### config.mk
export PLATFORM = ihp-sg13g2
export DESIGN_NAME = onehot_decoder_seq_flat
export DESIGN_NICKNAME = d
export VERILOG_FILES = /design/src/rtl/onehot_decoder_seq_pkg.sv /design/src/rtl/onehot_decoder_seq_if.sv /design/src/rtl/onehot_decoder_seq_sat_counter.sv /design/src/rtl/onehot_decoder_seq.sv /design/src/flat_wrapper.sv
export SDC_FILE = /design/constraint.sdc
export NUM_CORES = 1
export LEC_CHECK = 0
export BUFFER_PORTS_ARGS = -buffer_cell sg13g2_buf_2
export CAP_MARGIN = 30
export CORE_MARGIN = 18
export CORE_UTILIZATION = 40
export CTS_CLUSTER_SIZE = 4
export DETAILED_ROUTE_END_ITERATION = 8
export SLEW_MARGIN = 30
export SYNTH_ARGS = -nofsm -noshare
export SYNTH_HDL_FRONTEND = slang
export SYNTH_HIERARCHICAL = 1
export SYNTH_SLANG_ARGS = --single-unit
### constraint.sdc
create_clock -name clk -period 2.67 [get_ports clk]
set_clock_uncertainty 0.15 [all_clocks]
set_input_delay 0.534 -clock clk [delete_from_list [all_inputs] [get_ports clk]]
set_output_delay 0.534 -clock clk [all_outputs]
set_load 0.02 [all_outputs]
### src/rtl/onehot_decoder_seq_pkg.sv
// Shared constants for the one-hot encoder/decoder pair: state encoding and
// code/output widths, plus the decoder FSM state type.
package onehot_decoder_seq_pkg;

  localparam logic [1:0] ST_IDLE = 2'd0;
  localparam logic [1:0] ST_HOLD = 2'd1;
  localparam logic [1:0] ST_GAP  = 2'd2;

  localparam int CODE_W   = 3;
  localparam int ONEHOT_W = 8;

  typedef enum logic [1:0] {
    S_IDLE = ST_IDLE,
    S_HOLD = ST_HOLD,
    S_GAP  = ST_GAP
  } state_e;

endpackage

### src/rtl/onehot_decoder_seq_if.sv
// Decoder bus: code handshake from the upstream (master) and the decoded
// one-hot/status outputs back from the decoder (slave).
interface onehot_decoder_seq_if
  import onehot_decoder_seq_pkg::*;
#(
  parameter int CNT_W = 8
);

  // Handshake: a code transfers on a rising edge where code_valid && code_ready.
  // code_ready never looks at code_valid; the upstream holds code/code_valid
  // stable until the transfer happens, nothing is queued.
  logic                sel;
  logic                code_valid;
  logic [CODE_W-1:0]   code;
  logic                code_ready;
  logic [ONEHOT_W-1:0] y;
  logic                busy;
  logic [CNT_W-1:0]    dec_count;
  state_e              dbg_state;

  modport master (
    output sel, code_valid, code,
    input  code_ready, y, busy, dec_count, dbg_state
  );

  modport slave (
    input  sel, code_valid, code,
    output code_ready, y, busy, dec_count, dbg_state
  );

endinterface

### src/rtl/onehot_decoder_seq_sat_counter.sv
// Saturating event counter: counts up on inc and sticks at all-ones.
module sat_counter #(
  parameter int CNT_W = 8
) (
  input  logic             clk,
  input  logic             rst_n,
  input  logic             inc,
  output logic [CNT_W-1:0] count
);

  logic [CNT_W-1:0] count_q;
  logic [CNT_W-1:0] count_d;

  always_comb begin
    count_d = count_q;
    if (inc && (count_q != '1)) begin
      count_d = count_q + 1'b1;
    end
  end

  always_ff @(posedge clk or negedge rst_n) begin
    if (!rst_n) begin
      count_q <= '0;
    end else begin
      count_q <= count_d;
    end
  end

  assign count = count_q;

endmodule

### src/rtl/onehot_decoder_seq.sv
// Sequential 3-to-8 decoder: drives y[code] for HOLD_CYCLES, then forces a
// GAP_CYCLES idle gap before the next code is accepted.
module onehot_decoder_seq
  import onehot_decoder_seq_pkg::*;
#(
  parameter int HOLD_CYCLES = 4,
  parameter int GAP_CYCLES  = 1,
  parameter int CNT_W       = 8
) (
  input  logic                clk,
  input  logic                rst_n,
  onehot_decoder_seq_if.slave bus
);

  localparam logic [7:0] HOLD_LOAD = 8'(HOLD_CYCLES - 1);
  localparam logic [7:0] GAP_LOAD  = (GAP_CYCLES > 0) ? 8'(GAP_CYCLES - 1) : 8'd0;
  localparam logic [ONEHOT_W-1:0] ONE = {{(ONEHOT_W-1){1'b0}}, 1'b1};

  state_e              state_q, state_d;
  logic [7:0]          cnt_q, cnt_d;
  logic [ONEHOT_W-1:0] y_q, y_d;
  logic                busy_q, busy_d;
  logic                code_ready;
  logic                accept;

  assign code_ready = (state_q == S_IDLE) && bus.sel;
  assign accept     = bus.code_valid && code_ready;

  always_comb begin
    state_d = state_q;
    cnt_d   = cnt_q;
    y_d     = y_q;
    busy_d  = busy_q;
    unique case (state_q)
      S_IDLE: begin
        y_d    = '0;
        busy_d = 1'b0;
        if (accept) begin
          y_d     = ONE << bus.code;
          busy_d  = 1'b1;
          cnt_d   = HOLD_LOAD;
          state_d = S_HOLD;
        end
      end
      S_HOLD: begin
        // Dropping sel abandons the rest of the pulse immediately.
        if (!bus.sel) begin
          y_d     = '0;
          busy_d  = 1'b0;
          cnt_d   = 8'd0;
          state_d = S_IDLE;
        end else if (cnt_q == 8'd0) begin
          y_d = '0;
          if (GAP_CYCLES > 0) begin
            cnt_d   = GAP_LOAD;
            state_d = S_GAP;
          end else begin
            busy_d  = 1'b0;
            state_d = S_IDLE;
          end
        end else begin
          cnt_d = cnt_q - 8'd1;
        end
      end
      S_GAP: begin
        y_d = '0;
        if (!bus.sel || (cnt_q == 8'd0)) begin
          busy_d  = 1'b0;
          cnt_d   = 8'd0;
          state_d = S_IDLE;
        end else begin
          cnt_d = cnt_q - 8'd1;
        end
      end
      default: begin
        y_d     = '0;
        busy_d  = 1'b0;
        cnt_d   = 8'd0;
        state_d = S_IDLE;
      end
    endcase
  end

  always_ff @(posedge clk or negedge rst_n) begin
    if (!rst_n) begin
      state_q <= S_IDLE;
      cnt_q   <= 8'd0;
      y_q     <= '0;
      busy_q  <= 1'b0;
    end else begin
      state_q <= state_d;
      cnt_q   <= cnt_d;
      y_q     <= y_d;
      busy_q  <= busy_d;
    end
  end

  sat_counter #(.CNT_W(CNT_W)) u_dec_cnt (
    .clk   (clk),
    .rst_n (rst_n),
    .inc   (accept),
    .count (bus.dec_count)
  );

  assign bus.code_ready = code_ready;
  assign bus.y          = y_q;
  assign bus.busy       = busy_q;
  assign bus.dbg_state  = state_q;

endmodule

### src/flat_wrapper.sv
// flat-port wrapper written by rule: the top's interface ports become plain ports
module onehot_decoder_seq_flat import onehot_decoder_seq_pkg::*;
#(
  parameter int HOLD_CYCLES = 4,
  parameter int GAP_CYCLES  = 1,
  parameter int CNT_W       = 8
)
  (clk, rst_n, bus_sel, bus_code_valid, bus_code, bus_code_ready, bus_y, bus_busy, bus_dec_count, bus_dbg_state);
  onehot_decoder_seq_if #(.CNT_W(CNT_W)) bus_i ();
  input  logic clk;
  input  logic rst_n;
  input wire logic [$bits(bus_i.sel)-1:0] bus_sel;
  input wire logic [$bits(bus_i.code_valid)-1:0] bus_code_valid;
  input wire logic [$bits(bus_i.code)-1:0] bus_code;
  output wire logic [$bits(bus_i.code_ready)-1:0] bus_code_ready;
  output wire logic [$bits(bus_i.y)-1:0] bus_y;
  output wire logic [$bits(bus_i.busy)-1:0] bus_busy;
  output wire logic [$bits(bus_i.dec_count)-1:0] bus_dec_count;
  output wire logic [$bits(bus_i.dbg_state)-1:0] bus_dbg_state;
  assign bus_i.sel = bus_sel;
  assign bus_i.code_valid = bus_code_valid;
  assign bus_i.code = bus_code;
  assign bus_code_ready = bus_i.code_ready;
  assign bus_y = bus_i.y;
  assign bus_busy = bus_i.busy;
  assign bus_dec_count = bus_i.dec_count;
  assign bus_dbg_state = bus_i.dbg_state;
  onehot_decoder_seq #(.HOLD_CYCLES(HOLD_CYCLES), .GAP_CYCLES(GAP_CYCLES), .CNT_W(CNT_W)) u_core (.clk(clk), .rst_n(rst_n), .bus(bus_i));
endmodule
==> impl_metrics.yaml, run 1 <==
clock_tree:
  cts_repair_resize_count: 0
  clk-insertion-delay-late_ns: 0.20
  clk_pin_slew_worst_paths_ns: 0.05
  clkSinkCount: 27
  cts_made_buffers: 5
  clock_path_buffers: 2
  cts_hold_buffers: 0
  postCtsSetupBuffers: 0
  cts_htree_levels: 2
  cts_tree: "built"
  clock_tree.root_cell: "sg13g2_buf_4"
route:
  postRouteWirelength_mm: 4.09
  detail_route.iter0.violations: 95
  firstDrtPassIters: 4
  viasPerCell: 6.24
  metal3_length_mm: 1.70
  drtAntennaViolNets: 0
  wl_per_cell_um: 24.3
  metal2_length_mm: 2.29
  drc: 0
  detailroute.wirelength.metal4_um: 101
  vias: 1049
job:
  cap_violations: 0
die:
  top_level_ports: 27
  initial_utilization_pct: 41.1
  floorplan.core_area_sq_um: 5770
  tap-cell-count: 0
  die_h_um: 113
  rows: 20
  dieArea_sq_um: 12800
  width_of_the_chip_um: 113
sta:
  setup-violations-final: 0
  tightest_slew_ns: 0.345
  finalMaxSlewViolations: 0
  final_hold_violation_count: 0
  fin_setup_tns_ns: 0
  final_min_period_over_clock_period_pct: 59.1
  slew_headroom_pct: 86.3
  max_freq_mhz: 634
  finalWorstPathRequiredPeriod_ns: 1.58
  rsz0062_at_grt: "no"
  postLayoutSetupSlackWorst_ns: 1.09
  hold-worst-slack_ns: 0.140
  fanout_violations: 0
min_path:
  min-delay-path-class: "reg2reg"
  timing.hold.worst_path_depth: 1
cells_and_area:
  layout.nets: 176
  final_layout_size_suffix_gt1_share_pct: 24.4
  antennaDiodeCount: 0
  layout-area-overhead-vs-synth_pct: 14.4
  postLayoutCellArea_sq_um: 2720
logic_synthesis:
  synth_simple_gate_area_share_pct: 23.7
  synth_nets: 139
  synth_comb_area_leader: "simple AND/OR/NAND/NOR gates"
  synthesis.area_sq_um: 2370
  yosysWarningCount: 5
  synth_xor_xnor_area_share_pct: 1.83
  synth_sequential_area_ratio_pct: 55.7
  synth_seq_cells: 27
  synth-compound-area-share_pct: 13.7
  synth_area_per_cell_sq_um: 18.0
  synth_cell_type_count: 26
  synth_mux_area_share_pct: 3.90
  post_synth_inst_count: 132
global_route:
  maximum_number_of_pins_on_one_net_before_global_route_repair: 9
  globalRoute.busiestLayer: "Metal2"
  grt_pass1_vias: 1070
  globalRoutemetal2Util_pct: 12.6
  grt.metal3_usage_pct: 7.28
  grt_usage_pct: 4.81
  use_metal4_pct: 0
  grt_pass1_wl_mm: 6.66
  antenna_found_initial: 0
  grt.overflow.total: 0
critical_path:
  crit_fanout: 5
  wp_data_arrival_ns: 0.89
  critical_path.startpoint_type: "input pin"
  worst-r2r-cell-count: 6
  crit_required_ns: 1.99
  critPathKind: "in2out"
  critical_path_endpoint_category: "output pin"
power_and_ir_drop:
  total_power_w: 0.00126
  power_density_nw_per_um2: 465
  leakage_nw: 203
  vdd_ir_drop_max_mv: 4.99
place:
  placement.cell_area_sq_um: 2640
  post_dp_hpwl_mm: 3.18
  detailedPlace.worstSlack_ns: 0.991
  port-buffer-count: 26
  finalWeightedCongestion: 0.492
run_status:
  result_of_the_run: "complete, no violations"
[power breakdown]
group	internal, W	switching, W
Combinational	0.000152	0.000186
Sequential	0.000689	0.0000804
Clock	0.0000704	0.0000849
Total	0.000912	0.000351
[placed cells by master, fill, tap and decap left out, types with 5 or more instances in the layout]
cell / netlist / final
sg13g2_dfrbpq_1: 27 / 27
sg13g2_buf_2: 0 / 26
sg13g2_nand2_1: 20 / 20
sg13g2_o21ai_1: 17 / 17
sg13g2_a21oi_1: 9 / 9
sg13g2_inv_1: 5 / 6
sg13g2_nand2b_1: 6 / 6
sg13g2_buf_4: 0 / 5
sg13g2_or2_1: 5 / 5
sg13g2_nor2_1: 5 / 5
[per-stage QoR]
stage	util, %	cells
after floorplan	-	132
after global placement	45.7	162
after detailed placement	45.7	162
after CTS	47.1	168
after global routing	47.1	168
final	47.1	168
[registers in the layout, indices dropped and copies added, names as in the netlist]
name,count
u_core/bus.y,8
u_core/cnt_q,8
u_core/u_dec_cnt/count,8
u_core/bus.dbg_state,2
u_core/bus.busy,1
[cells by family (layout without fill, tap and decap cells)]
group,Yosys count,count (layout)
xor gates and xnor gates,3,3
AOI/OAI and AO/OA,33,33
muxes,5,5
and+or+nand+nor,59,59
buffers and inverters,5,41
DFF,27,27
[Yosys cell counts (all sizes together)]
cell type / n / area (sq um)
nor4: 3 / 54.4
nand3: 4 / 36.3
dfrbpq: 27 / 1320
nand2: 20 / 145
a22oi: 2 / 21.7
or3: 2 / 25.4
and2: 4 / 36.3
o21ai: 17 / 154
a21o: 3 / 38.1
a221oi: 1 / 14.5
and4: 3 / 45.4
nand3b: 2 / 25.4
or2: 6 / 56.2
nor2: 8 / 68.9
mux2: 5 / 92.5
inv: 5 / 27.2
a21oi: 10 / 96.2
xnor2: 3 / 43.5
nand2b: 7 / 68.9
[layer usage]
metal / share of wire [%] / vias up
Metal3: 41 / 20
Metal4: 2.5 / 0
Metal5: 0 / -
Metal1: - / 554
Metal2: 56 / 475
[critical path: stages]
cell,delay (ns)
sg13g2_buf_2,0.07
sg13g2_inv_1,0.09
sg13g2_nor2_2,0.09
sg13g2_buf_2,0.11
[area by class of cell]
class                           instances  area [sq um]
Clock buffer                            5          72.6
Timing Repair Buffer                   30           265
Fill cell                             348          3050
Inverter                                5          27.2
Clock inverter                          1          5.44
Multi-Input combinational cell        100          1020
Sequential cell                        27          1320
[worst paths after layout]
path | start | end | slack [ns]
max | bus_sel | bus_code_ready | 1.09
min | u_core/cnt_q[7] | u_core/cnt_q[7] | 0.14
max reg2reg | u_core/bus.dbg_state[1] | u_core/u_dec_cnt/count[6] | 1.22
min reg2reg | u_core/cnt_q[7] | u_core/cnt_q[7] | 0.14
max in group asynchronous | rst_n | u_core/bus.y[5] | 1.44
min in group asynchronous | rst_n | u_core/bus.y[4] | 0.41
(Power assumes the default switching activity.)
==> run 2, diff against run 1 <==
==> constraint.sdc (replaced) <==
create_clock -name clk -period 1.3 [get_ports clk]
set_clock_uncertainty 0.15 [all_clocks]
set_input_delay 0.26 -clock clk [delete_from_list [all_inputs] [get_ports clk]]
set_output_delay 0.26 -clock clk [all_outputs]
set_load 0.02 [all_outputs]
==> run 2 against run 1 <==
Net effect: first-iteration DRC count is 34% lower; critical path depth unchanged; non-clock buffer count grew 13; largest cell class unchanged; sequential share of layout area decreased by 1.8 points; setup slack worse by 1.0 ns; highest routed layer unchanged; utilization grew 1.9 points.
==> impl_metrics.yaml, run 2 (synthesis results as in run 1) <==
die:
  dieArea_sq_um: 12800
  top_level_ports: 27
  die_h_um: 113
  tap-cell-count: 0
  floorplan.core_area_sq_um: 5770
  rows: 20
  width_of_the_chip_um: 113
  initial_utilization_pct: 41.1
sta:
  setup-violations-final: 0
  max_freq_mhz: 815
  fin_setup_tns_ns: 0
  rsz0062_at_grt: "no"
  final_min_period_over_clock_period_pct: 94.3
  slew_headroom_pct: 91.2
  hold-worst-slack_ns: 0.131
  fanout_violations: 0
  tightest_slew_ns: 0.220
  finalMaxSlewViolations: 0
  final_hold_violation_count: 0
  finalWorstPathRequiredPeriod_ns: 1.23
critical_path:
  crit_fanout: 5
  wp_data_arrival_ns: 0.82
  path_cells: "buf_1 > or2_2 > nor2_2 > buf_2"
  critical_path.startpoint_type: "register"
  critPathKind: "reg2out"
  cpMaxStageDelayCell: "sg13g2_dfrbpq_2"
  critPathBufInv: 2
  slowest_delay_ns: 0.20
  timing.rr.end: "u_core/u_dec_cnt/count[5]"
  worst-r2r-cell-count: 7
  reg2reg_from: "u_core/bus.dbg_state[1]"
  ff2ff_setup_slack_ns: 0.08
  timing.critical_path.max_delay_family: "buffers and inverters"
  critical_path_endpoint_category: "output pin"
  crit_required_ns: 0.89
cells_and_area:
  final_core_util_pct: 49.0
  final_layout_size_suffix_gt1_share_pct: 25.3
  commonest_non_fill_non_tap_cell_in_the_layout: "sg13g2_buf_2"
  layout-area-overhead-vs-synth_pct: 19.1
  layout.filler_cells: 345
  final_cell_mix: "29 x sg13g2_buf_2, 25 x sg13g2_dfrbpq_1, 20 x sg13g2_nand2_1, 17 x sg13g2_o21ai_1, 15 x sg13g2_buf_1"
  antennaDiodeCount: 0
  layout.nets: 189
route:
  viasPerCell: 5.85
  wl_per_cell_um: 22.2
  drtAntennaViolNets: 0
  vias: 1064
  firstDrtPassIters: 4
  detailroute.wirelength.metal4_um: 59
  top_layer_used: "Metal4"
  detail_route.iter0.violations: 63
  metal2_length_mm: 2.20
  postRouteWirelength_mm: 4.04
  metal3_length_mm: 1.77
  drc: 0
place:
  post_dp_hpwl_mm: 3.26
  port-buffer-count: 26
  finalWeightedCongestion: 0.490
power_and_ir_drop:
  power_density_nw_per_um2: 930
  vdd_ir_drop_max_mv: 13.5
  leakage_nw: 196
job:
  cap_violations: 0
global_route:
  grt.overflow.total: 0
  grt_pass1_vias: 1099
  grt_pass1_wl_mm: 6.60
  antenna_found_initial: 0
  maximum_number_of_pins_on_one_net_before_global_route_repair: 9
  grt_usage_pct: 4.77
clock_tree:
  cts_htree_levels: 2
  clk-insertion-delay-late_ns: 0.20
  cts_made_buffers: 5
  clk_pin_slew_worst_paths_ns: 0.05
  cts_tree: "built"
  clock_path_buffers: 2
  clock_tree.root_cell: "sg13g2_buf_4"
  clkSinkCount: 27
min_path:
  hp-start: "bus_code[1]"
  timing.hold.worst_path_depth: 3
  min-delay-path-class: "in2reg"
  worst_hold_path.endpoint: "u_core/bus.y[7]"
run_status:
  result_of_the_run: "complete, no violations"
==> run 2: changes by cell type in the layout (fill, tap and decap cells not counted) <==
cell	before	now
sg13g2_buf_1	4	15
sg13g2_dfrbpq_1	27	25
sg13g2_buf_2	26	29
sg13g2_dfrbpq_2	0	2
==> run 2: final cells by class <==
type | instances | area (sq um) | share of cell area (%)
Timing Repair Buffer | 43 | 365 | 12.9
Inverter | 5 | 27.2 | 0.963
Clock inverter | 1 | 5.44 | 0.193
Sequential cell | 27 | 1330 | 46.9
Clock buffer | 6 | 79.8 | 2.82
Multi-Input combinational cell | 100 | 1020 | 36.2
==> run 2: power breakdown <==
| part | switching (W) | internal [W] | total, W |
|---|---|---|---|
| clock | 0.000170 | 0.000153 | 0.000324 |
| sequential | 0.000153 | 0.00142 | 0.00157 |
| combinational | 0.000397 | 0.000335 | 0.000732 |
| total | 0.000720 | 0.00191 | 0.00263 |
==> run 2: worst reg2reg max path, delay by kind of cell, from the launching register on <==
family	cells	stage delay (ns)
buf+inv	2	0.15
flops	1	0.20
mux	1	0.15
simple gates	4	0.45
==> run 2: metrics by stage <==
step,cells,area [sq um],total power (W),setup WS [ns]
2_1_floorplan,132,2380,0.00205,-0.00627
3_3_place_gp,172,2720,0.00229,-0.0156
3_5_place_dp,172,2720,0.00232,-0.0219
4_1_cts,179,2800,0.00264,0.00991
5_1_grt,182,2830,0.00279,0.00121
6_report,182,2830,0.00263,0.0738
==> run 2: routing by layer <==
metal / GRT usage (%) / up-vias
Metal1: - / 584
Metal3: 7.63 / 11
Metal4: 0 / 0
Metal2: 12.0 / 469
Metal5: 0 / -
==> run 2: worst max-delay path by stage <==
stage                             from                         to  slack, ns  cells past startpoint
2_1_floorplan  u_core/bus.dbg_state[1]  u_core/u_dec_cnt/count[6]     -0.006                      6
3_3_place_gp                   bus_sel  u_core/u_dec_cnt/count[6]      -0.02                      6
3_5_place_dp                   bus_sel  u_core/u_dec_cnt/count[5]      -0.02                      7
4_1_cts        u_core/bus.dbg_state[1]             bus_code_ready       0.01                      4
5_1_grt        u_core/bus.dbg_state[1]  u_core/u_dec_cnt/count[5]      0.001                      7
6_report       u_core/bus.dbg_state[0]             bus_code_ready       0.07                      4
==> run 2: repair_timing <==
action | 4_1_cts | 5_1_grt
setup buffers | 0 | 3
endpoints found under the hold margin | 0 | 0
setup endpoints to repair | 0 | 3
resized for setup | 0 | 2
hold buffers | 0 | 0
==> run 3, diff against run 2 <==
--- a/config.mk
+++ b/config.mk
@@ -11,6 +11,8 @@
 export CORE_UTILIZATION = 40
 export CTS_CLUSTER_SIZE = 4
 export DETAILED_ROUTE_END_ITERATION = 8
+export GPL_TIMING_DRIVEN = 0
+export HOLD_SLACK_MARGIN = 0.03
 export SLEW_MARGIN = 30
 export SYNTH_ARGS = -nofsm -noshare
 export SYNTH_HDL_FRONTEND = slang
==> run 3 against run 2 <==
Net effect: first-iteration DRC count rose by 110%; setup slack worse by 0.025 ns; global-route usage grew 0.23 points; maximum frequency shrank 2.0%; die area did not move; critical path depth up 2; cell count is 1.6% higher; routed wire length increased by 9.9%; clock-buffer cell count increased by 1; register-to-register slack got worse by 0.03 ns; sequential share of layout area shrank 0.62 points.
==> impl_metrics.yaml, run 3 (synthesis results as in run 1) <==
critical_path:
  critPathKind: "reg2reg"
  crit_fanout: 5
  slowest_delay_ns: 0.21
  wp_data_arrival_ns: 1.19
  critPathLaunch: "u_core/bus.dbg_state[0]"
  critical_path_endpoint_category: "register"
  cpMaxStageDelayCell: "sg13g2_dfrbpq_2"
  reg2reg_from: "u_core/bus.dbg_state[0]"
  crit_required_ns: 1.24
  path_cells: "nor2_2 > nand3_1 > inv_2 > and4_2 > and4_1 > mux2_1"
  worst-r2r-cell-count: 6
  critical_path.startpoint_type: "register"
route:
  metal2_length_mm: 2.57
  drtAntennaViolNets: 0
  vias: 1127
  metal3_length_mm: 1.75
  viasPerCell: 6.09
  drc: 0
  postRouteWirelength_mm: 4.43
  wl_per_cell_um: 24.0
  detailroute.wirelength.metal4_um: 118
  firstDrtPassIters: 4
  detail_route.iter0.violations: 132
die:
  top_level_ports: 27
  tap-cell-count: 0
  width_of_the_chip_um: 113
  floorplan.core_area_sq_um: 5770
  dieArea_sq_um: 12800
  initial_utilization_pct: 41.1
  rows: 20
  die_h_um: 113
clock_tree:
  cts_htree_levels: 2
  cts_tree: "built"
  clock_path_buffers: 2
  clock_tree.root_cell: "sg13g2_buf_4"
  clk-insertion-delay-late_ns: 0.20
  cts_made_buffers: 5
  clk_pin_slew_worst_paths_ns: 0.05
  clkSinkCount: 27
cells_and_area:
  layout.filler_cells: 342
  antennaDiodeCount: 0
  final_layout_size_suffix_gt1_share_pct: 25.4
  postLayoutCellArea_sq_um: 2860
  ff_latch_area_sq_um: 1330
  fin_cells: 185
  commonest_non_fill_non_tap_cell_in_the_layout: "sg13g2_buf_2"
  multi_input_gate_area_sq_um: 1030
  final_core_util_pct: 49.7
  final_cell_mix: "27 x sg13g2_buf_2, 25 x sg13g2_dfrbpq_1, 20 x sg13g2_nand2_1, 19 x sg13g2_buf_1, 17 x sg13g2_o21ai_1"
  layout-area-overhead-vs-synth_pct: 20.7
  layout.nets: 191
min_path:
  timing.hold.worst_path_depth: 3
  hp-start: "bus_code[1]"
  min-delay-path-class: "in2reg"
place:
  finalWeightedCongestion: 0.490
  placement.cell_area_sq_um: 2650
  post_dp_hpwl_mm: 3.32
  dp_cells: 163
  port-buffer-count: 26
sta:
  max_freq_mhz: 799
  final_min_period_over_clock_period_pct: 96.3
  finalWorstPathRequiredPeriod_ns: 1.25
  rsz0062_at_grt: "yes"
  tightest_slew_ns: 0.237
  finalMaxSlewViolations: 0
  final_hold_violation_count: 0
  slew_headroom_pct: 90.6
  fanout_violations: 0
  setup-violations-final: 0
global_route:
  grt_pass1_wl_mm: 7.02
  maximum_number_of_pins_on_one_net_before_global_route_repair: 9
  grt.overflow.total: 0
  grt_pass1_vias: 1135
  grt_usage_pct: 5.00
  antenna_found_initial: 0
power_and_ir_drop:
  vdd_ir_drop_max_mv: 6.45
  leakage_nw: 195
  power_density_nw_per_um2: 934
run_status:
  result_of_the_run: "complete, no violations"
job:
  cap_violations: 0
-- run 3: cell types whose count changed in the layout (fill, tap and decap cells not counted), sizes merged --
cell	change
buf	+3
-- run 3: repair_timing --
| action | in CTS | in global routing |
|---|---|---|
| cloned | 0 | 0 |
| setup buffers | 4 | 10 |
| endpoints found under the setup margin | 4 | 5 |
| resized for setup | 1 | 2 |
| pin swaps | 3 | 3 |
| hold buffers | 0 | 0 |
-- run 3: power breakdown --
| part | switching, W | internal (W) | total, W |
|---|---|---|---|
| Sequential | 0.000162 | 0.00142 | 0.00158 |
| Clock | 0.000180 | 0.000162 | 0.000342 |
| Combinational | 0.000409 | 0.000345 | 0.000755 |
-- run 3: final timing paths --
kind	endpoint	slack [ns]
worst min register to register	u_core/cnt_q[7]	0.14
worst max register to register	u_core/u_dec_cnt/count[6]	0.05
worst max-delay path	u_core/u_dec_cnt/count[6]	0.05
max in group asynchronous	u_core/bus.busy	0.43
worst min-delay path	u_core/bus.y[7]	0.12
min in group asynchronous	u_core/bus.y[2]	0.26
-- run 3: cell type report --
cell class	count	area share, %
clock buffer	7	3.04
inverter	5	1.01
clock inverter	1	0.190
multi-input combinational	100	35.8
sequential	27	46.3
timing repair buffer	45	13.7
-- run 3: stage by stage --
stage | setup WS [ns] | setup TNS, ns | total power (W) | hold WS, ns
global placement | -0.119 | -0.224 | 0.00226 | 0.122
CTS | 0.00225 | 0 | 0.00265 | 0.117
global route | -0.0308 | -0.0877 | 0.00283 | 0.115
floorplan | -0.00627 | -0.00627 | 0.00205 | 0.115
detailed placement | -0.153 | -0.322 | 0.00230 | 0.127
finish | 0.0484 | 0 | 0.00268 | 0.124
-- run 3: metal layers --
| metal | track usage [%] | part of all wire, % | vias to the layer above |
|---|---|---|---|
| Metal1 | - | - | 590 |
| Metal2 | 13.5 | 58 | 504 |
| Metal3 | 7.28 | 39 | 33 |
| Metal4 | 0 | 2.7 | 0 |
| Metal5 | 0 | 0 | - |
-- run 3: critical path, delay by kind of cell (launching register included) --
family	cells	cell delay, ns
AND/OR/NAND/NOR	4	0.54
multiplexers	1	0.16
buffers and inverters	1	0.08
flip-flops	1	0.21
